## config.mk

```make
export PLATFORM = ihp-sg13g2
export DESIGN_NAME = stb_dcache_wr_responder
export DESIGN_NICKNAME = d
export VERILOG_FILES = /design/src/rtl/stb_dcache_wr_responder.sv
export SDC_FILE = /design/constraint.sdc
export NUM_CORES = 1
export LEC_CHECK = 0
export BUFFER_PORTS_ARGS = -buffer_cell sg13g2_buf_2
export CORE_MARGIN = 24
export CORE_UTILIZATION = 53
export CTS_CLUSTER_DIAMETER = 80
export DETAILED_ROUTE_END_ITERATION = 8
export MAX_ROUTING_LAYER = Metal4
export PLACE_DENSITY = 0.95
export SYNTH_ARGS = -nofsm -noshare
export SYNTH_HDL_FRONTEND = slang
export SYNTH_SLANG_ARGS = --single-unit
```

## constraint.sdc

```tcl
create_clock -name clk -period 2.6 [get_ports clk]
set_input_delay 0.26 -clock clk [delete_from_list [all_inputs] [get_ports clk]]
set_output_delay 0.26 -clock clk [all_outputs]
set_load 0.05 [all_outputs]
```

## src/rtl/stb_dcache_wr_responder.sv

```systemverilog
// Data-cache side responder for store-buffer drains, sharing one memory port
// with LSU loads under a bounded-starvation arbitration rule.
module stb_dcache_wr_responder #(
    parameter int ADDR_W      = 32,
    parameter int DATA_W      = 32,
    parameter int LD_PRIORITY = 1,
    parameter int STARVE_MAX  = 4,
    parameter int CNT_W       = 16
) (
    input  logic                clk,
    input  logic                rst_n,
    input  logic                stb2dcache_req_i,
    input  logic [ADDR_W-1:0]   stb2dcache_addr_i,
    input  logic [DATA_W-1:0]   stb2dcache_wdata_i,
    input  logic [DATA_W/8-1:0] stb2dcache_sel_i,
    output logic                dcache2stb_ack_o,
    input  logic                lsu2dcache_ld_req_i,
    input  logic [ADDR_W-1:0]   lsu2dcache_addr_i,
    output logic [DATA_W-1:0]   dcache2lsu_rdata_o,
    output logic                dcache2lsu_ack_o,
    output logic                mem_req_o,
    output logic                mem_we_o,
    output logic [ADDR_W-1:0]   mem_addr_o,
    output logic [DATA_W-1:0]   mem_wdata_o,
    output logic [DATA_W/8-1:0] mem_sel_o,
    input  logic                mem_ack_i,
    input  logic [DATA_W-1:0]   mem_rdata_i,
    output logic [CNT_W-1:0]    st_done_cnt_o
);

    typedef enum logic [2:0] {
        IDLE    = 3'd0,
        ST_WR   = 3'd1,
        LD_RD   = 3'd2,
        ST_RESP = 3'd3,
        LD_RESP = 3'd4
    } state_t;

    localparam logic [3:0] STARVE_LIM = 4'(STARVE_MAX);

    state_t     state;
    logic [3:0] starve_cnt;
    logic       st_grant;

    // A waiting store wins outright once loads have used up their allowance.
    assign st_grant = stb2dcache_req_i &&
                      (!lsu2dcache_ld_req_i || (LD_PRIORITY == 0) || (starve_cnt == STARVE_LIM));

    always_ff @(posedge clk or negedge rst_n) begin
        if (!rst_n) begin
            state              <= IDLE;
            starve_cnt         <= '0;
            dcache2stb_ack_o   <= 1'b0;
            dcache2lsu_ack_o   <= 1'b0;
            dcache2lsu_rdata_o <= '0;
            mem_req_o          <= 1'b0;
            mem_we_o           <= 1'b0;
            mem_addr_o         <= '0;
            mem_wdata_o        <= '0;
            mem_sel_o          <= '0;
            st_done_cnt_o      <= '0;
        end else begin
            dcache2stb_ack_o <= 1'b0;
            dcache2lsu_ack_o <= 1'b0;
            case (state)
                IDLE: begin
                    if (st_grant) begin
                        mem_req_o   <= 1'b1;
                        mem_we_o    <= 1'b1;
                        mem_addr_o  <= stb2dcache_addr_i;
                        mem_wdata_o <= stb2dcache_wdata_i;
                        mem_sel_o   <= stb2dcache_sel_i;
                        starve_cnt  <= '0;
                        state       <= ST_WR;
                    end else if (lsu2dcache_ld_req_i) begin
                        mem_req_o  <= 1'b1;
                        mem_we_o   <= 1'b0;
                        mem_addr_o <= lsu2dcache_addr_i;
                        mem_sel_o  <= '1;
                        starve_cnt <= stb2dcache_req_i ? starve_cnt + 4'd1 : '0;
                        state      <= LD_RD;
                    end else begin
                        starve_cnt <= '0;
                    end
                end
                ST_WR: begin
                    if (mem_ack_i) begin
                        mem_req_o        <= 1'b0;
                        dcache2stb_ack_o <= 1'b1;
                        state            <= ST_RESP;
                    end
                end
                LD_RD: begin
                    if (mem_ack_i) begin
                        mem_req_o          <= 1'b0;
                        dcache2lsu_rdata_o <= mem_rdata_i;
                        dcache2lsu_ack_o   <= 1'b1;
                        state              <= LD_RESP;
                    end
                end
                ST_RESP: begin
                    if (st_done_cnt_o != '1) begin
                        st_done_cnt_o <= st_done_cnt_o + 1'b1;
                    end
                    state <= IDLE;
                end
                LD_RESP: state <= IDLE;
                default: state <= IDLE;
            endcase
        end
    end

endmodule

```

## ihp-sg13g2_excerpts/config.mk

```make
# From ihp-sg13g2/config.mk (excerpt)
# A value set with ?= is a default, which the design's own settings replace.
export DONT_USE_CELLS += \
sg13g2_lgcp_1 \
sg13g2_sighold \
sg13g2_slgcp_1 \
sg13g2_dfrbp_2
export IO_PLACER_V ?= Metal2
export IO_PLACER_H ?= Metal3
export CORE_MARGIN ?= 17.5
export PLACE_DENSITY ?= 0.65
export MIN_ROUTING_LAYER    ?= Metal2
export MAX_ROUTING_LAYER    ?= Metal5
```

## ihp-sg13g2_excerpts/tech.lef

```lef
# From ihp-sg13g2/lef/sg13g2_tech.lef (excerpt)
LAYER Metal1
  TYPE ROUTING ;
  DIRECTION HORIZONTAL ;
  PITCH 0.42 ;
  WIDTH 0.16 ;
END Metal1
LAYER Metal2
  TYPE ROUTING ;
  DIRECTION VERTICAL ;
  PITCH 0.48 ;
  WIDTH 0.20 ;
END Metal2
LAYER Metal3
  TYPE ROUTING ;
  DIRECTION HORIZONTAL ;
  PITCH 0.42 ;
  WIDTH 0.20 ;
END Metal3
LAYER Metal4
  TYPE ROUTING ;
  DIRECTION VERTICAL ;
  PITCH 0.48 ;
  WIDTH 0.20 ;
END Metal4
LAYER Metal5
  TYPE ROUTING ;
  DIRECTION HORIZONTAL ;
  PITCH 0.42 ;
  WIDTH 0.20 ;
END Metal5
# From ihp-sg13g2/lef/sg13g2_stdcell.lef (excerpt)
SITE CoreSite
  CLASS CORE ;
  SIZE 0.48 BY 3.78 ;
END CoreSite
```

## ihp-sg13g2_excerpts/setRC.tcl

```tcl
# From ihp-sg13g2/setRC.tcl (excerpt)
# Resistance in kohm and capacitance in pF, per um of wire. Final timing uses extracted values instead.
set_layer_rc -layer Metal2 -resistance 2.53519E-03 -capacitance 1.69121E-04
set_layer_rc -layer Metal3 -resistance 1.54329E-03 -capacitance 1.82832E-04
set_layer_rc -layer Metal4 -resistance 6.31424E-04 -capacitance 1.66454E-04
set_layer_rc -layer Metal5 -resistance 6.84051E-04 -capacitance 8.57431E-05
set_wire_rc -signal -resistance 2.07259E-03 -capacitance 1.73072E-04
set_wire_rc -clock -resistance 2.48603E-03 -capacitance 1.44812E-04
```

## ihp-sg13g2_excerpts/cells.lib

```liberty
/* An excerpt, not the whole library; the values are those that the flow read. Cells: for some kinds
   of gate, the type with the most instances after synthesis of run 1. Some cells of the worst setup
   path after layout of run 1 are included. Delay tables are given for some arcs of that path, cut
   to the rows and columns near its slews and loads. Of an arc's conditions, only those that set its
   delay on the path are kept. Further tables are examples, with their first few index points only.
   Everything else is left out. */
/* ihp-sg13g2/lib/sg13g2_stdcell_typ_1p20V_25C.lib */
library (sg13g2_stdcell_typ_1p20V_25C) {
  delay_model : table_lookup;
  capacitive_load_unit (1,pf);
  leakage_power_unit : "1pW";
  time_unit : "1ns";
  voltage_unit : "1V";
  nom_temperature : 25;
  nom_voltage : 1.2;
  operating_conditions (sg13g2_stdcell_typ_1p20V_25C) {
    process : 1;
    temperature : 25;
    voltage : 1.2;
  }
  lu_table_template (TIMING_DELAY_7x7ds1) {
    variable_1 : input_net_transition;
    variable_2 : total_output_net_capacitance;
  }
  power_lut_template (passive_POWER_7x1ds1) {
    variable_1 : input_transition_time;
  }
  cell (sg13g2_a21oi_1) {
    area : 9.072;
    pin (Y) {
      direction : "output";
      function : "!((A1*A2)+B1)";
      timing () {
        related_pin : "B1";
        timing_sense : negative_unate;
        timing_type : combinational;
        when : "(A1 * !A2)";
        cell_rise (TIMING_DELAY_7x7ds1) {
          index_1 ("0.0186, 0.0966, 0.174");
          index_2 ("0.001, 0.0234");
          values ( \
            "0.0442518, 0.177882", \
            "0.0714742, 0.213119", \
            "0.0880628, 0.246723" \
          );
        }
      }
    }
    pin (A1) {
      direction : "input";
      capacitance : 0.00301392;
    }
    pin (A2) {
      direction : "input";
      capacitance : 0.00304949;
    }
    pin (B1) {
      direction : "input";
      capacitance : 0.00287829;
    }
  }
  cell (sg13g2_a22oi_1) {
    area : 10.8486;
    pin (Y) {
      direction : "output";
      function : "!((A1*A2)+(B1*B2))";
      timing () {
        related_pin : "B2";
        timing_sense : negative_unate;
        timing_type : combinational;
        when : "(A1 * !A2)";
        cell_fall (TIMING_DELAY_7x7ds1) {
          index_1 ("0.0966, 0.174");
          index_2 ("0.001, 0.0234, 0.039");
          values ( \
            "0.0598503, 0.170419, 0.23514", \
            "0.0741788, 0.206527, 0.275347" \
          );
        }
      }
    }
    pin (A1) {
      direction : "input";
      capacitance : 0.00310361;
    }
    pin (A2) {
      direction : "input";
      capacitance : 0.00309569;
    }
    pin (B1) {
      direction : "input";
      capacitance : 0.00303787;
    }
    pin (B2) {
      direction : "input";
      capacitance : 0.00301539;
    }
  }
  cell (sg13g2_buf_1) {
    area : 7.2576;
    pin (X) {
      direction : "output";
      function : "A";
      timing () {
        related_pin : "A";
        timing_sense : positive_unate;
        timing_type : combinational;
        cell_fall (TIMING_DELAY_7x7ds1) {
          index_1 ("0.0186, 0.0966, 0.174");
          index_2 ("0.0234, 0.039");
          values ( \
            "0.107891, 0.142774", \
            "0.142136, 0.177085", \
            "0.163464, 0.198522" \
          );
        }
      }
    }
    pin (A) {
      direction : "input";
      capacitance : 0.00226339;
    }
  }
  cell (sg13g2_dfrbpq_1) {
    area : 48.9888;
    cell_leakage_power : 510.516;
    pin (Q) {
      direction : "output";
      function : "IQ";
      timing () {
        related_pin : "CLK";
        timing_sense : non_unate;
        timing_type : rising_edge;
        cell_fall (TIMING_DELAY_7x7ds1) {
          index_1 ("0.0186, 0.0966, 0.174");
          index_2 ("0.001, 0.0234, 0.039");
          values ( \
            "0.154285, 0.209118, 0.243731", \
            "0.191894, 0.246853, 0.281603", \
            "0.217177, 0.272107, 0.306819" \
          );
        }
      }
    }
    pin (CLK) {
      direction : "input";
      capacitance : 0.00276968;
      internal_power () {
        rise_power (passive_POWER_7x1ds1) {
          index_1 ("0.0186, 0.0966, 0.174");
          values ( \
            "0.0110468, 0.0106605, 0.0106869" \
          );
        }
      }
    }
    pin (D) {
      direction : "input";
      capacitance : 0.00141962;
    }
    pin (RESET_B) {
      direction : "input";
      capacitance : 0.00508666;
    }
    ff (IQ,IQN) {
      clear : "RESET_B'";
      clocked_on : "CLK";
      next_state : "D";
    }
  }
  cell (sg13g2_inv_1) {
    area : 5.4432;
    cell_leakage_power : 63.0032;
    pin (Y) {
      direction : "output";
      function : "!(A)";
    }
    pin (A) {
      direction : "input";
      capacitance : 0.00286745;
    }
  }
  cell (sg13g2_mux2_1) {
    area : 18.144;
    cell_leakage_power : 246.339;
    pin (X) {
      direction : "output";
      function : "(!S*A0)+(S*A1)";
    }
    pin (A0) {
      direction : "input";
      capacitance : 0.00278055;
    }
    pin (A1) {
      direction : "input";
      capacitance : 0.00288461;
    }
    pin (S) {
      direction : "input";
      capacitance : 0.00505031;
    }
  }
  cell (sg13g2_nand2b_1) {
    area : 9.072;
    pin (Y) {
      direction : "output";
      function : "!(!A_N*B)";
      timing () {
        related_pin : "B";
        timing_sense : negative_unate;
        timing_type : combinational;
        cell_fall (TIMING_DELAY_7x7ds1) {
          index_1 ("0.174, 0.3294, 0.6408");
          index_2 ("0.001, 0.0234, 0.039");
          values ( \
            "0.0754259, 0.198831, 0.266945", \
            "0.0940075, 0.24977, 0.326231", \
            "0.118875, 0.329258, 0.423382" \
          );
        }
      }
    }
    pin (A_N) {
      direction : "input";
      capacitance : 0.00224218;
    }
    pin (B) {
      direction : "input";
      capacitance : 0.00302537;
    }
  }
  cell (sg13g2_nor3_1) {
    area : 9.072;
    pin (Y) {
      direction : "output";
      function : "!(A+B+C)";
      timing () {
        related_pin : "A";
        timing_sense : negative_unate;
        timing_type : combinational;
        cell_rise (TIMING_DELAY_7x7ds1) {
          index_1 ("0.0186, 0.0966");
          index_2 ("0.001, 0.0234");
          values ( \
            "0.0767666, 0.275602", \
            "0.10234, 0.302984" \
          );
        }
      }
    }
    pin (A) {
      direction : "input";
      capacitance : 0.00301098;
    }
    pin (B) {
      direction : "input";
      capacitance : 0.00302226;
    }
    pin (C) {
      direction : "input";
      capacitance : 0.00289876;
    }
  }
  cell (sg13g2_o21ai_1) {
    area : 9.072;
    cell_leakage_power : 126.64;
    pin (Y) {
      direction : "output";
      function : "!((A1+A2)*B1)";
    }
    pin (A1) {
      direction : "input";
      capacitance : 0.00337155;
    }
    pin (A2) {
      direction : "input";
      capacitance : 0.0033406;
    }
    pin (B1) {
      direction : "input";
      capacitance : 0.00320963;
    }
  }
}
```

# After elaboration in Yosys (flattened, before gate mapping)
# Index checks and enable logic that the tools add are counted.
[classes]
add_sub_neg = 2
n_mul = 0
n_div = 0
magnitude_cmp = 0
eq_ne = 9
shifts = 0
muxes = 21
n_bitwise = 0
n_reduce_logical = 13
[op_table]
columns = ["op", "count"]
rows = [
  ["2-to-1 mux 32 bit", 2],
  ["2-to-1 mux 4 bit", 5],
  ["adder 16 x 1 -> 16 bit, second input constant", 1],
  ["inequality test 16 bit, second input constant", 1],
  ["2-to-1 mux 3 bit", 4],
  ["one-hot mux 3 bit (3 select lines)", 1],
  ["2-to-1 mux 1 bit", 8],
  ["AND reduction 2 bit", 4],
  ["== test 3 x 2 -> 1 bit, second input constant", 2],
  ["AND reduction 3 bit", 2],
  ["adder 4 x 1 -> 4 bit, second input constant", 1],
  ["== test 4 x 3 -> 1 bit, second input constant", 1],
  ["inequality test 2 bit, second input constant", 2],
  ["nonzero test 2 bit", 2],
  ["== test 3 x 1 -> 1 bit, second input constant", 1],
  ["zero test 3 bit", 1],
  ["inequality test 3 bit, second input constant", 1],
  ["inequality test 2 x 1 -> 1 bit, second input constant", 1],
  ["one-hot mux 1 bit (2 select lines)", 1],
  ["OR reduction 2 bit", 1],
  ["logical AND 1 bit", 1],
  ["zero test 1 bit", 1],
  ["logical OR 1 bit", 1],
]
[totals]
register_bits = 127
latchBits = 0
mem_bits_rw = 0
romBits = 0
out_inout_bits = 120
word_cells = 56
memories = 0

# Depth between registers and ports, before layout
# Gate-level depths: netlist of run 1.
[depth]
depth_word = 5
ltp_mapped = 8
mapped_depth_nobuf = 4

# Worst setup path before layout of run 1
# No wires, ideal clock.
[synth_timing]
kind = "register -> register"
start = "reg st_done_cnt_o[4]"
end = "reg st_done_cnt_o[14]"
arrival_time_ns = 1.143
slack_ns = 1.335
stages_incl_launch_ff = 5
path_buffers = 0
synth_period_minus_slack_ns = 1.265
cell_sequence = "dfrbpq_1 nand4_1 nor4_2 nand3_1 mux2_1"
[synth_via]
elab_chain_cells = 2
word_cells_on_any_way = 3
[synth_lines]
columns = ["element", "line_no", "source"]
rows = [
  ["start: declaration", "28", "output logic [CNT_W-1:0] st_done_cnt_o"],
  ["start signal: assignment", "103", "st_done_cnt_o <= st_done_cnt_o + 1'b1;"],
  ["branches (longest 2 deep; another with adder 16 x 1 -> 16 bit)", "n/a", ""],
]
# Several ways; the timed one is not identified.
# A chain may end at the register's enable or synchronous reset.

# Worst setup path in the final report of run 1
[layout_timing]
start = "reg state[2]"
end = "reg mem_addr_o[26]"
[layout_via]
elab_chain_cells = 2
[layout_lines]
columns = ["element", "line_no", "source"]
rows = [
  ["start: declaration", "41", "state_t state;"],
  ["start signal: assignment", "51", "state <= IDLE;"],
  ["start signal: assignment", "74", "state <= ST_WR;"],
  ["start signal: assignment", "81", "state <= LD_RD;"],
  ["zero test 3 bit", "65", "case (state)"],
  ["AND reduction 2 bit (no source line)", "n/a", ""],
  ["end signal: assignment", "70", "mem_addr_o <= stb2dcache_addr_i;"],
  ["end signal: assignment", "78", "mem_addr_o <= lsu2dcache_addr_i;"],
  ["end: declaration", "23", "output logic [ADDR_W-1:0] mem_addr_o,"],
]
# Every way passes these cells.

# Cells and area after synthesis of run 1, for the excerpt's cell types
[synth_cells_by_type]
columns = ["cell_type", "count", "area_um2"]
rows = [
  ["dfrbpq_1", 127, 6221.6],
  ["mux2_1", 67, 1215.6],
  ["inv_1", 46, 250.4],
  ["o21ai_1", 44, 399.2],
  ["a21oi_1", 39, 353.8],
  ["a22oi_1", 36, 390.5],
  ["buf_1", 20, 145.2],
  ["nor3_1", 10, 90.7],
  ["nand2b_1", 4, 36.3],
  ["other types (22)", 118, 1239.2],
  ["all cells", 511, 10342.5],
]

# Cell delays on the worst setup path of the routed design of run 1
# With extracted wires. A load is pins plus wire; the timer also models wire resistance, so a delay can differ from the table's value at that load.
[layout_path_start]
kind = "register -> register"
launch_clk_at_ns = 0.3543
[layout_arcs]
columns = ["cell_type", "arc", "edge_in_out", "input_wire_delay_ns", "in_slew_ns", "output_load_pF", "cell_delay_ns", "t_out_ns"]
rows = [
  ["dfrbpq_1", "CLK->Q", "rise->fall", 0.0000, 0.0224, 0.0281, 0.2211, 0.5754],
  ["nor3_1", "A->Y", "fall->rise", 0.0003, 0.0916, 0.0139, 0.2162, 0.7919],
  ["nand2b_1", "B->Y", "rise->fall", 0.0001, 0.2046, 0.0251, 0.2164, 1.0084],
  ["buf_1", "A->X", "fall->fall", 0.0004, 0.1690, 0.0278, 0.1720, 1.1807],
  ["buf_1", "A->X", "fall->fall", 0.0001, 0.0933, 0.0311, 0.1577, 1.3385],
  ["buf_1", "A->X", "fall->fall", 0.0004, 0.1022, 0.0302, 0.1587, 1.4976],
  ["a21oi_1", "B1->Y", "fall->rise", 0.0003, 0.0996, 0.0078, 0.1156, 1.6135],
  ["a22oi_1", "B2->Y", "rise->fall", 0.0002, 0.0984, 0.0040, 0.0751, 1.6887],
]
[layout_path_end]
arrival_time_ns = 1.6888
t_required_ns = 2.8242
slack_ns = 1.1354

==> results of run 1 <==
==> worst min-delay path, stage by stage <==
cell	delay, ps
sg13g2_buf_2	60
sg13g2_inv_1	30
sg13g2_a22oi_1	50
==> per-layer routing <==
layer   track usage, %  wire (um)
Metal2            26.8      15100
Metal3            15.8      11900
Metal4           0.212        879
Metal5               -          0
==> where the power goes <==
part,total (W),internal (W),switching (W)
combinational,0.00321,0.00103,0.00218
clock,0.00253,0.00182,0.000715
sequential,0.00410,0.00379,0.000307
==> flip-flops by register name (all words and copies together) (netlist names) <==
name and count:
mem_sel_o 4, dcache2stb_ack_o 1, state 3, dcache2lsu_ack_o 1
st_done_cnt_o 16, starve_cnt 4, mem_req_o 1, dcache2lsu_rdata_o 32
mem_we_o 1, mem_addr_o 32, mem_wdata_o 32
==> cell families after synthesis <==
| family | share of synthesized area [%] |
|---|---|
| muxes | 11.8 |
| DFF | 60.2 |
| xor gates and xnor gates | 0.842 |
| and+or+nand+nor | 9.16 |
| buffers and inverters | 6.37 |
| AOI/OAI and AO/OA | 11.7 |
==> cell type report <==
cell class | count | area [sq um]
multi-input cells | 300 | 3460
clock buffers | 49 | 1500
repair buffers | 320 | 2790
flip-flops and latches | 127 | 6220
clock inverters | 1 | 5.44
fillers | 760 | 4780
inverters | 46 | 250
==> worst paths after layout <==
kind	from	end	slack, ps	cells after the start
worst max-delay path	state[2]$_DFFE_PN0P_	mem_addr_o[26]$_DFFE_PN0P_	1140	7
worst min-delay path	stb2dcache_sel_i[3]	mem_sel_o[3]$_DFFE_PN0P_	80	3
worst max register to register	state[2]$_DFFE_PN0P_	mem_addr_o[26]$_DFFE_PN0P_	1140	7
worst min register to register	mem_addr_o[21]$_DFFE_PN0P_	mem_addr_o[21]$_DFFE_PN0P_	300	2
max in group asynchronous	rst_n	dcache2lsu_rdata_o[2]$_DFFE_PN0P_	1670	4
min in group asynchronous	rst_n	mem_addr_o[16]$_DFFE_PN0P_	160	1
==> stage by stage <==
stage	instance area (sq um)	total power (W)
after floorplan	10300	0.00627
after global placement	12700	0.00718
after detailed placement	12700	0.00728
after CTS	14200	0.00988
after global routing	14200	0.0102
final	14200	0.00984
==> Yosys cell counts, types with 6 or more instances <==
cell and count:
sg13g2_a21oi_1 39, sg13g2_a22oi_1 36, sg13g2_and2_1 38, sg13g2_buf_1 20, sg13g2_buf_2 8, sg13g2_dfrbpq_1 127, sg13g2_inv_1 46, sg13g2_mux2_1 67
sg13g2_nand2_1 11, sg13g2_nand3_1 9, sg13g2_nand4_1 6, sg13g2_nor2_1 10, sg13g2_nor3_1 10, sg13g2_o21ai_1 44
==> run_summary.xml, run 1 <==
<?xml version="1.0" encoding="UTF-8"?>
<metrics>
  <group name="final_layout">
    <metric name="final_cell_count_no_fill" unit="">843</metric>
    <metric name="mostFrequentLayoutCells" unit="">sg13g2_buf_2, sg13g2_dfrbpq_1, sg13g2_mux2_1, sg13g2_buf_1, sg13g2_inv_1</metric>
    <metric name="final_core_util" unit="%">74.9</metric>
    <metric name="areaGrowthSynthToFinish" unit="%">37.6</metric>
    <metric name="finalNetCount" unit="">981</metric>
    <metric name="final_common_cell" unit="">sg13g2_buf_2</metric>
    <metric name="antenna_cells" unit="">0</metric>
    <metric name="layout-drive-gt1-share" unit="%">36.8</metric>
  </group>
  <group name="synthesis">
    <metric name="synth.ff_latch_count" unit="">127</metric>
    <metric name="synth_top_flop_cell" unit="">sg13g2_dfrbpq_1</metric>
    <metric name="synth_top_cell_area_share" unit="%">60.2</metric>
    <metric name="synthDominantAreaCellType" unit="">sg13g2_dfrbpq_1</metric>
    <metric name="netlist_instances" unit="">511</metric>
    <metric name="syn_area" unit="sq um">10300</metric>
    <metric name="syn-num-nets" unit="">648</metric>
    <metric name="netlist_top_cells_area" unit="">sg13g2_dfrbpq_1, sg13g2_mux2_1, sg13g2_o21ai_1, sg13g2_a22oi_1, sg13g2_a21oi_1</metric>
    <metric name="synth.avg_cell_area" unit="sq um">20.2</metric>
    <metric name="yosys_warn_count" unit="">1</metric>
    <metric name="synth_sequential_area_ratio" unit="%">60.2</metric>
    <metric name="synth_cell_type_count" unit="">31</metric>
  </group>
  <group name="setup_path">
    <metric name="path_max_fanout" unit="">8</metric>
    <metric name="critical-path-top-cell-by-count" unit="">sg13g2_buf_1</metric>
    <metric name="kind_of_capture_point_of_the_worst_setup_path" unit="">register</metric>
    <metric name="worstPathRequired" unit="ps">2820</metric>
    <metric name="critical_path.max_stage_delay" unit="ps">220</metric>
    <metric name="cp_top_family" unit="">buffers and inverters</metric>
    <metric name="cp_cell_sequence" unit="">nor3_1 &gt; nand2b_1 &gt; buf_1 &gt; buf_1 &gt; buf_1 &gt; a21oi_1 &gt; a22oi_1</metric>
    <metric name="worst_setup_path_type" unit="">reg2reg</metric>
    <metric name="worst_path_max_delay_cell" unit="">sg13g2_dfrbpq_1</metric>
    <metric name="timing.critical_path.buf_inv" unit="">3</metric>
    <metric name="critical_path_startpoint_category" unit="">register</metric>
    <metric name="cp_data_arrival_time" unit="ps">1690</metric>
  </group>
  <group name="route">
    <metric name="detail_route.wl_per_cell" unit="um">33.1</metric>
    <metric name="dr.first_iter.drc_count" unit="">400</metric>
    <metric name="drt_first_pass_iters" unit="">5</metric>
    <metric name="vias_per_cell" unit="">5.99</metric>
    <metric name="drc" unit="">0</metric>
    <metric name="ant_nets" unit="">0</metric>
    <metric name="routed-via-count" unit="">5053</metric>
    <metric name="postRouteWirelength" unit="um">27900</metric>
  </group>
  <group name="die">
    <metric name="floorplan.die_area" unit="sq um">35200</metric>
    <metric name="floorplan.io_pins" unit="">257</metric>
    <metric name="well_tap_count" unit="">0</metric>
    <metric name="core_area" unit="sq um">19000</metric>
    <metric name="die_height" unit="um">188</metric>
    <metric name="placementRows" unit="">36</metric>
    <metric name="initial_utilization" unit="%">54.4</metric>
    <metric name="fp.dieW" unit="um">188</metric>
  </group>
  <group name="grt">
    <metric name="grt_max_degree" unit="">17</metric>
    <metric name="total_track_usage" unit="%">14.4</metric>
    <metric name="first_global_vias" unit="">5262</metric>
    <metric name="grt_overflow_total" unit="">0</metric>
    <metric name="global_route_wire_length_before_repair" unit="um">41400</metric>
    <metric name="grt_antenna_before_repair" unit="">0</metric>
  </group>
  <group name="clocking">
    <metric name="cts-buffers-inserted" unit="">49</metric>
    <metric name="post_cts_resize_count" unit="">0</metric>
    <metric name="cts_hold_buf" unit="">0</metric>
    <metric name="insertion_delay" unit="ps">360</metric>
    <metric name="clkSlewWorstSetupHoldPaths" unit="ps">30</metric>
    <metric name="cts_buffer_depth" unit="">3</metric>
    <metric name="cts_sinks" unit="">127</metric>
    <metric name="tritoncts" unit="">done</metric>
    <metric name="clockRootBuffer" unit="">sg13g2_buf_8</metric>
    <metric name="h-tree-depth" unit="">5</metric>
    <metric name="post-cts-setup-buffer-count" unit="">0</metric>
  </group>
  <group name="placed_design">
    <metric name="detailedPlacementHpwl" unit="um">21400</metric>
    <metric name="placed_cells" unit="">793</metric>
    <metric name="input_output_buffers" unit="">256</metric>
    <metric name="gpl.final_weighted_congestion" unit="">0.830</metric>
    <metric name="pre_cts_slack" unit="ps">1160</metric>
  </group>
  <group name="timing">
    <metric name="maxSlewHeadroom" unit="%">86.8</metric>
    <metric name="worst-slew-pin-transition" unit="ps">330</metric>
    <metric name="drv_slew" unit="">0</metric>
    <metric name="final_hold_violations" unit="">0</metric>
    <metric name="final.setup_skew" unit="ps">6.53</metric>
    <metric name="final_setup_violation_count" unit="">0</metric>
    <metric name="holdWs" unit="ps">76.4</metric>
    <metric name="timing.final.crit_share" unit="%">56.3</metric>
    <metric name="worst_slack" unit="ps">1140</metric>
    <metric name="setup_total_negative_slack" unit="ps">0</metric>
    <metric name="timing.fmax" unit="MHz">683</metric>
    <metric name="rsz_0062_raised_after_global_routing" unit="">no</metric>
    <metric name="drv_fanout" unit="">1</metric>
    <metric name="post-route-min-period" unit="ps">1460</metric>
  </group>
  <group name="flow_run">
    <metric name="drv.max_cap_violation_count" unit="">0</metric>
  </group>
  <group name="worst_hold_path">
    <metric name="hold_path_class" unit="">in2reg</metric>
  </group>
  <group name="power">
    <metric name="power.leakage" unit="nW">432</metric>
    <metric name="pwr_dens" unit="nW/um^2">691</metric>
    <metric name="ir_worst_vdd" unit="V">0.0112</metric>
  </group>
  <group name="status">
    <metric name="violated_checks" unit="">fanout limit</metric>
    <metric name="status" unit="">finished, violations left</metric>
  </group>
</metrics>
No activity file was read; power rests on OpenSTA's default activity.
==> run 2, diff against run 1 <==
--- a/config.mk
+++ b/config.mk
@@ -7,11 +7,11 @@
 export LEC_CHECK = 0
 export BUFFER_PORTS_ARGS = -buffer_cell sg13g2_buf_2
 export CORE_MARGIN = 24
-export CORE_UTILIZATION = 53
+export CORE_UTILIZATION = 49
 export CTS_CLUSTER_DIAMETER = 80
 export DETAILED_ROUTE_END_ITERATION = 8
 export MAX_ROUTING_LAYER = Metal4
-export PLACE_DENSITY = 0.95
+export PLACE_DENSITY = 0.89
 export SYNTH_ARGS = -nofsm -noshare
 export SYNTH_HDL_FRONTEND = slang
 export SYNTH_SLANG_ARGS = --single-unit
==> constraint.sdc (replaced) <==
create_clock -name clk -period 1.5 [get_ports clk]
set_input_delay 0.15 -clock clk [delete_from_list [all_inputs] [get_ports clk]]
set_output_delay 0.15 -clock clk [all_outputs]
set_load 0.05 [all_outputs]
==> run 2 against run 1 <==
The run still ends with fanout limit unresolved; clock skew is 6.8 ps higher; sequential share of layout area shrank 4.8 points; sequential cell count stayed put; first-iteration DRC count up 42%; count of clock-buffer cells in the layout did not move; maximum frequency rose by 5.9%; largest cell class unchanged.
==> run_summary.xml, run 2 (synthesis results as in run 1) <==
<?xml version="1.0" encoding="UTF-8"?>
<metrics>
  <group name="route">
    <metric name="drt_first_pass_iters" unit="">5</metric>
    <metric name="vias_per_cell" unit="">6.36</metric>
    <metric name="drc" unit="">0</metric>
    <metric name="ant_nets" unit="">0</metric>
    <metric name="dr.first_iter.drc_count" unit="">568</metric>
    <metric name="detail_route.wl_per_cell" unit="um">38.1</metric>
    <metric name="routed-via-count" unit="">6056</metric>
    <metric name="postRouteWirelength" unit="um">36300</metric>
  </group>
  <group name="timing">
    <metric name="drv_fanout" unit="">1</metric>
    <metric name="post-route-min-period" unit="ps">1380</metric>
    <metric name="worst-slew-pin-transition" unit="ps">370</metric>
    <metric name="timing.final.crit_share" unit="%">92.2</metric>
    <metric name="final_setup_violation_count" unit="">0</metric>
    <metric name="maxSlewHeadroom" unit="%">85.2</metric>
    <metric name="final_hold_violations" unit="">0</metric>
    <metric name="setup_total_negative_slack" unit="ps">0</metric>
    <metric name="holdWs" unit="ps">10.4</metric>
    <metric name="timing.fmax" unit="MHz">723</metric>
    <metric name="drv_slew" unit="">0</metric>
    <metric name="rsz_0062_raised_after_global_routing" unit="">no</metric>
    <metric name="final.setup_skew" unit="ps">13.3</metric>
  </group>
  <group name="grt">
    <metric name="first_global_vias" unit="">5907</metric>
    <metric name="global_route_wire_length_before_repair" unit="um">50600</metric>
    <metric name="grt_antenna_before_repair" unit="">0</metric>
    <metric name="total_track_usage" unit="%">17.5</metric>
    <metric name="grt_max_degree" unit="">17</metric>
    <metric name="grt_overflow_total" unit="">0</metric>
  </group>
  <group name="setup_path">
    <metric name="critical_path_startpoint_category" unit="">register</metric>
    <metric name="kind_of_capture_point_of_the_worst_setup_path" unit="">register</metric>
    <metric name="timing.critical_path.buf_inv" unit="">2</metric>
    <metric name="worst_setup_path_type" unit="">reg2reg</metric>
    <metric name="worstPathRequired" unit="ps">1740</metric>
    <metric name="cp_data_arrival_time" unit="ps">1620</metric>
    <metric name="worst_path_max_delay_cell" unit="">sg13g2_dfrbpq_1</metric>
    <metric name="critical_path.max_stage_delay" unit="ps">240</metric>
    <metric name="path_max_fanout" unit="">8</metric>
    <metric name="critical-path-top-cell-by-count" unit="">sg13g2_buf_2</metric>
    <metric name="cp_cell_sequence" unit="">nand2b_1 &gt; o21ai_1 &gt; nand3_1 &gt; buf_2 &gt; buf_2 &gt; mux2_1</metric>
    <metric name="cp_top_family" unit="">simple AND/OR/NAND/NOR gates</metric>
  </group>
  <group name="die">
    <metric name="die_height" unit="um">193</metric>
    <metric name="fp.dieW" unit="um">193</metric>
    <metric name="placementRows" unit="">37</metric>
    <metric name="floorplan.io_pins" unit="">257</metric>
    <metric name="floorplan.die_area" unit="sq um">37400</metric>
    <metric name="core_area" unit="sq um">20300</metric>
    <metric name="initial_utilization" unit="%">51.0</metric>
    <metric name="well_tap_count" unit="">0</metric>
  </group>
  <group name="power">
    <metric name="power.leakage" unit="nW">450</metric>
    <metric name="pwr_dens" unit="nW/um^2">1110</metric>
    <metric name="ir_worst_vdd" unit="V">0.0122</metric>
  </group>
  <group name="final_layout">
    <metric name="final_common_cell" unit="">sg13g2_buf_2</metric>
    <metric name="num-fill-cells" unit="">700</metric>
    <metric name="final_cell_count_no_fill" unit="">952</metric>
    <metric name="areaGrowthSynthToFinish" unit="%">54.4</metric>
    <metric name="mostFrequentLayoutCells" unit="">sg13g2_buf_2, sg13g2_dfrbpq_1, sg13g2_dlygate4sd3_1, sg13g2_mux2_1, sg13g2_buf_1</metric>
    <metric name="finalNetCount" unit="">1090</metric>
    <metric name="antenna_cells" unit="">0</metric>
    <metric name="final_core_util" unit="%">78.8</metric>
    <metric name="layout-drive-gt1-share" unit="%">34.3</metric>
    <metric name="largestRegisters" unit="">dcache2lsu_rdata_o (32), mem_addr_o (32), mem_wdata_o (32)</metric>
  </group>
  <group name="clocking">
    <metric name="h-tree-depth" unit="">5</metric>
    <metric name="clkSlewWorstSetupHoldPaths" unit="ps">30</metric>
    <metric name="clockRootBuffer" unit="">sg13g2_buf_8</metric>
    <metric name="cts_sinks" unit="">127</metric>
    <metric name="cts-buffers-inserted" unit="">49</metric>
    <metric name="tritoncts" unit="">done</metric>
    <metric name="insertion_delay" unit="ps">370</metric>
    <metric name="cts_buffer_depth" unit="">3</metric>
  </group>
  <group name="placed_design">
    <metric name="gpl.final_weighted_congestion" unit="">0.730</metric>
    <metric name="placed_cells" unit="">802</metric>
    <metric name="detailedPlacementHpwl" unit="um">22200</metric>
    <metric name="input_output_buffers" unit="">256</metric>
  </group>
  <group name="flow_run">
    <metric name="drv.max_cap_violation_count" unit="">0</metric>
  </group>
  <group name="worst_hold_path">
    <metric name="hold_path_class" unit="">in2reg</metric>
  </group>
  <group name="status">
    <metric name="violated_checks" unit="">fanout limit</metric>
    <metric name="status" unit="">finished, violations left</metric>
  </group>
</metrics>
run 2: cell types whose count changed in the layout (fill, tap and decap cells not counted):
cell | previous run | this run
sg13g2_buf_1 | 64 | 56
sg13g2_dlygate4sd3_1 | 0 | 100
sg13g2_buf_4 | 0 | 2
sg13g2_buf_2 | 256 | 271
run 2: final timing paths:
check / start / to / slack (ps) / depth (start not counted)
worst max-delay path: starve_cnt[1]$_DFFE_PN0P_ / mem_wdata_o[30]$_DFFE_PN0P_ / 120 / 6
worst min-delay path: lsu2dcache_addr_i[14] / mem_addr_o[14]$_DFFE_PN0P_ / 10 / 3
worst max register to register: starve_cnt[1]$_DFFE_PN0P_ / mem_wdata_o[30]$_DFFE_PN0P_ / 120 / 6
worst min register to register: state[1]$_DFFE_PN0P_ / state[0]$_DFFE_PN0P_ / 280 / 1
max in group asynchronous: rst_n / mem_wdata_o[31]$_DFFE_PN0P_ / 900 / 4
min in group asynchronous: rst_n / mem_addr_o[18]$_DFFE_PN0P_ / 160 / 2
run 2: timing repair:
action,CTS,global route
endpoints found under the hold margin,98,2
gates resized for setup,0,2
setup buffers,0,0
hold buffers,98,2
endpoints found under the setup margin,0,3
run 2: area by class of cell:
cell class / count / area, sq um / area share [%]
multi-input cells: 300 / 3460 / 21.7
clock inverters: 1 / 5.44 / 0.0341
clock buffers: 49 / 1500 / 9.42
repair buffers: 429 / 4530 / 28.3
inverters: 46 / 250 / 1.57
flip-flops and latches: 127 / 6220 / 39.0
run 2: layer usage:
metal / wire length (um) / vias to the layer above / global-route usage, %
Metal5: 0 / - / -
Metal4: 3350 / 0 / 1.68
Metal3: 13600 / 368 / 16.4
Metal2: 19300 / 2934 / 34.7
Metal1: - / 2754 / -
run 2: stage by stage:
| stage | power, W | instance area (sq um) | setup WS [ps] |
|---|---|---|---|
| 4_1_cts | 0.0174 | 15900 | 142 |
| 3_5_place_dp | 0.0127 | 12800 | 155 |
| 3_3_place_gp | 0.0125 | 12800 | 272 |
| 5_1_grt | 0.0183 | 16000 | 23.4 |
| 6_report | 0.0178 | 16000 | 118 |
| 2_1_floorplan | 0.0109 | 10300 | 235 |
run 2: report_power, final:
part / internal (W) / switching (W)
Clock: 0.00316 / 0.00141
Sequential: 0.00657 / 0.000649
Combinational: 0.00195 / 0.00401
Total: 0.0117 / 0.00607
run 2: worst register-to-register path, delay by kind of cell, from the launching register on:
family                 cells  stage delay (ps)
muxes                      1              200
DFF                        1              240
buffers and inverters      2              330
AOI/OAI and AO/OA          1              130
and+or+nand+nor            2              360
==> run 3, diff against run 2 <==
--- a/config.mk
+++ b/config.mk
@@ -11,7 +11,7 @@
 export CTS_CLUSTER_DIAMETER = 80
 export DETAILED_ROUTE_END_ITERATION = 8
 export MAX_ROUTING_LAYER = Metal4
-export PLACE_DENSITY = 0.89
+export PLACE_DENSITY = 0.81
 export SYNTH_ARGS = -nofsm -noshare
 export SYNTH_HDL_FRONTEND = slang
 export SYNTH_SLANG_ARGS = --single-unit
==> run 3 against run 2 <==
The run still ends with fanout limit unresolved; via count shrank 2.0%; clock skew shrank 2.4 ps; cell count shrank 0.42%; worst hold slack gained 2.9 ps; critical endpoint is now dcache2lsu_rdata_o[23]$_DFFE_PN0P_; highest routed layer unchanged.
==> run_summary.xml, run 3 (synthesis results as in run 1) <==
<?xml version="1.0" encoding="UTF-8"?>
<metrics>
  <group name="status">
    <metric name="status" unit="">finished, violations left</metric>
    <metric name="violated_checks" unit="">fanout limit</metric>
  </group>
  <group name="timing">
    <metric name="post-route-min-period" unit="ps">1370</metric>
    <metric name="worst-slew-pin-transition" unit="ps">387</metric>
    <metric name="setup_total_negative_slack" unit="ps">0</metric>
    <metric name="drv_slew" unit="">0</metric>
    <metric name="timing.fmax" unit="MHz">728</metric>
    <metric name="rsz_0062_raised_after_global_routing" unit="">no</metric>
    <metric name="drv_fanout" unit="">1</metric>
    <metric name="timing.final.crit_share" unit="%">91.6</metric>
    <metric name="final.setup_skew" unit="ps">10.9</metric>
    <metric name="final_hold_violations" unit="">0</metric>
    <metric name="final_setup_violation_count" unit="">0</metric>
    <metric name="holdWs" unit="ps">13.3</metric>
    <metric name="maxSlewHeadroom" unit="%">84.6</metric>
  </group>
  <group name="setup_path">
    <metric name="kind_of_capture_point_of_the_worst_setup_path" unit="">register</metric>
    <metric name="critical_path.max_stage_delay" unit="ps">230</metric>
    <metric name="path_max_fanout" unit="">8</metric>
    <metric name="r2r.worst_path.cells" unit="">6</metric>
    <metric name="worst_path_max_delay_cell" unit="">sg13g2_buf_1</metric>
    <metric name="critical_path_startpoint_category" unit="">register</metric>
    <metric name="worst_setup_path_type" unit="">reg2reg</metric>
    <metric name="timing.critical_path.buf_inv" unit="">3</metric>
    <metric name="worstSetupPathDepth" unit="">6</metric>
    <metric name="worstPathRequired" unit="ps">1730</metric>
    <metric name="cp_data_arrival_time" unit="ps">1600</metric>
    <metric name="cp_top_family" unit="">buffers and inverters</metric>
    <metric name="cp_cell_sequence" unit="">inv_1 &gt; nand2_1 &gt; nor3_1 &gt; buf_1 &gt; buf_2 &gt; mux2_1</metric>
  </group>
  <group name="placed_design">
    <metric name="detailedPlacementHpwl" unit="um">22100</metric>
    <metric name="gpl.final_weighted_congestion" unit="">0.745</metric>
    <metric name="input_output_buffers" unit="">256</metric>
  </group>
  <group name="route">
    <metric name="routed-via-count" unit="">5936</metric>
    <metric name="vias_per_cell" unit="">6.26</metric>
    <metric name="postRouteWirelength" unit="um">34400</metric>
    <metric name="detail_route.wl_per_cell" unit="um">36.2</metric>
    <metric name="ant_nets" unit="">0</metric>
    <metric name="drt_first_pass_iters" unit="">5</metric>
    <metric name="drc" unit="">0</metric>
    <metric name="dr.first_iter.drc_count" unit="">520</metric>
  </group>
  <group name="grt">
    <metric name="grt_antenna_before_repair" unit="">0</metric>
    <metric name="first_global_vias" unit="">5875</metric>
    <metric name="total_track_usage" unit="%">16.7</metric>
    <metric name="grt_max_degree" unit="">17</metric>
    <metric name="grt_overflow_total" unit="">0</metric>
    <metric name="global_route_wire_length_before_repair" unit="um">48900</metric>
  </group>
  <group name="power">
    <metric name="power.leakage" unit="nW">452</metric>
    <metric name="pwr_dens" unit="nW/um^2">1110</metric>
    <metric name="ir_worst_vdd" unit="V">0.00792</metric>
    <metric name="design_power_total" unit="W">0.0176</metric>
  </group>
  <group name="final_layout">
    <metric name="antenna_cells" unit="">0</metric>
    <metric name="largestRegisters" unit="">dcache2lsu_rdata_o (32), mem_addr_o (32), mem_wdata_o (32)</metric>
    <metric name="final_core_util" unit="%">78.5</metric>
    <metric name="layout-drive-gt1-share" unit="%">33.9</metric>
    <metric name="mostFrequentLayoutCells" unit="">sg13g2_buf_2, sg13g2_dfrbpq_1, sg13g2_dlygate4sd3_1, sg13g2_mux2_1, sg13g2_buf_1</metric>
    <metric name="final_common_cell" unit="">sg13g2_buf_2</metric>
    <metric name="num-fill-cells" unit="">704</metric>
    <metric name="areaGrowthSynthToFinish" unit="%">53.9</metric>
    <metric name="finalNetCount" unit="">1086</metric>
  </group>
  <group name="die">
    <metric name="fp.dieW" unit="um">193</metric>
    <metric name="well_tap_count" unit="">0</metric>
    <metric name="floorplan.die_area" unit="sq um">37400</metric>
    <metric name="floorplan.io_pins" unit="">257</metric>
    <metric name="core_area" unit="sq um">20300</metric>
    <metric name="placementRows" unit="">37</metric>
    <metric name="initial_utilization" unit="%">51.0</metric>
    <metric name="die_height" unit="um">193</metric>
  </group>
  <group name="worst_hold_path">
    <metric name="min_delay_path_depth" unit="">3</metric>
    <metric name="hold_path_class" unit="">in2reg</metric>
  </group>
  <group name="clocking">
    <metric name="cts_sinks" unit="">127</metric>
    <metric name="insertion_delay" unit="ps">370</metric>
    <metric name="post-cts-setup-buffer-count" unit="">0</metric>
    <metric name="cts-buffers-inserted" unit="">49</metric>
    <metric name="cts_buffer_depth" unit="">3</metric>
    <metric name="clkSlewWorstSetupHoldPaths" unit="ps">30</metric>
    <metric name="h-tree-depth" unit="">5</metric>
    <metric name="clockRootBuffer" unit="">sg13g2_buf_8</metric>
    <metric name="tritoncts" unit="">done</metric>
  </group>
  <group name="flow_run">
    <metric name="drv.max_cap_violation_count" unit="">0</metric>
  </group>
</metrics>
## run 3: tightest hold or removal path: stages
cell and delay, ps:
sg13g2_buf_2 60, sg13g2_o21ai_1 50, sg13g2_a22oi_1 70
## run 3: repair_timing
action | CTS | global route
hold buffers | 99 | 0
endpoints found under the hold margin | 99 | 0
resized for setup | 0 | 4
setup endpoints to repair | 0 | 14
## run 3: per-layer routing
layer | wire, um | track usage [%] | part of all wire [%] | vias to the layer above
Metal1 | - | - | - | 2743
Metal2 | 18400 | 32.5 | 53 | 2887
Metal3 | 13300 | 16.1 | 39 | 306
Metal4 | 2710 | 1.73 | 7.9 | 0
Metal5 | 0 | - | 0 | -
## run 3: power by group
part           internal, W  switching [W]
logic              0.00194        0.00397
registers          0.00657       0.000623
clock network      0.00316        0.00136
## run 3: layout make-up
cell class	instances	area (sq um)	share of cell area (%)
multi-input cells	300	3460	21.8
clock inverters	1	5.44	0.0342
flip-flops and latches	127	6220	39.1
clock buffers	49	1500	9.45
repair buffers	425	4470	28.1
inverters	46	250	1.57
## run 3: worst paths after layout
kind	start	endpoint	slack [ps]
max	state[2]$_DFFE_PN0P_	dcache2lsu_rdata_o[23]$_DFFE_PN0P_	130
min	lsu2dcache_addr_i[12]	mem_addr_o[12]$_DFFE_PN0P_	10
max reg2reg	state[2]$_DFFE_PN0P_	dcache2lsu_rdata_o[23]$_DFFE_PN0P_	130
min reg2reg	mem_addr_o[8]$_DFFE_PN0P_	mem_addr_o[8]$_DFFE_PN0P_	300
max in group asynchronous	rst_n	dcache2lsu_rdata_o[15]$_DFFE_PN0P_	890
min in group asynchronous	rst_n	dcache2lsu_ack_o$_DFF_PN0_	50
## run 3: stage by stage
| stage | instance area, sq um | instances | setup WS (ps) |
|---|---|---|---|
| 2_1_floorplan | 10300 | 511 | 235 |
| 3_3_place_gp | 12800 | 799 | 218 |
| 3_5_place_dp | 12800 | 799 | 107 |
| 4_1_cts | 15900 | 948 | 126 |
| 5_1_grt | 15900 | 948 | 37.2 |
| 6_report | 15900 | 948 | 126 |
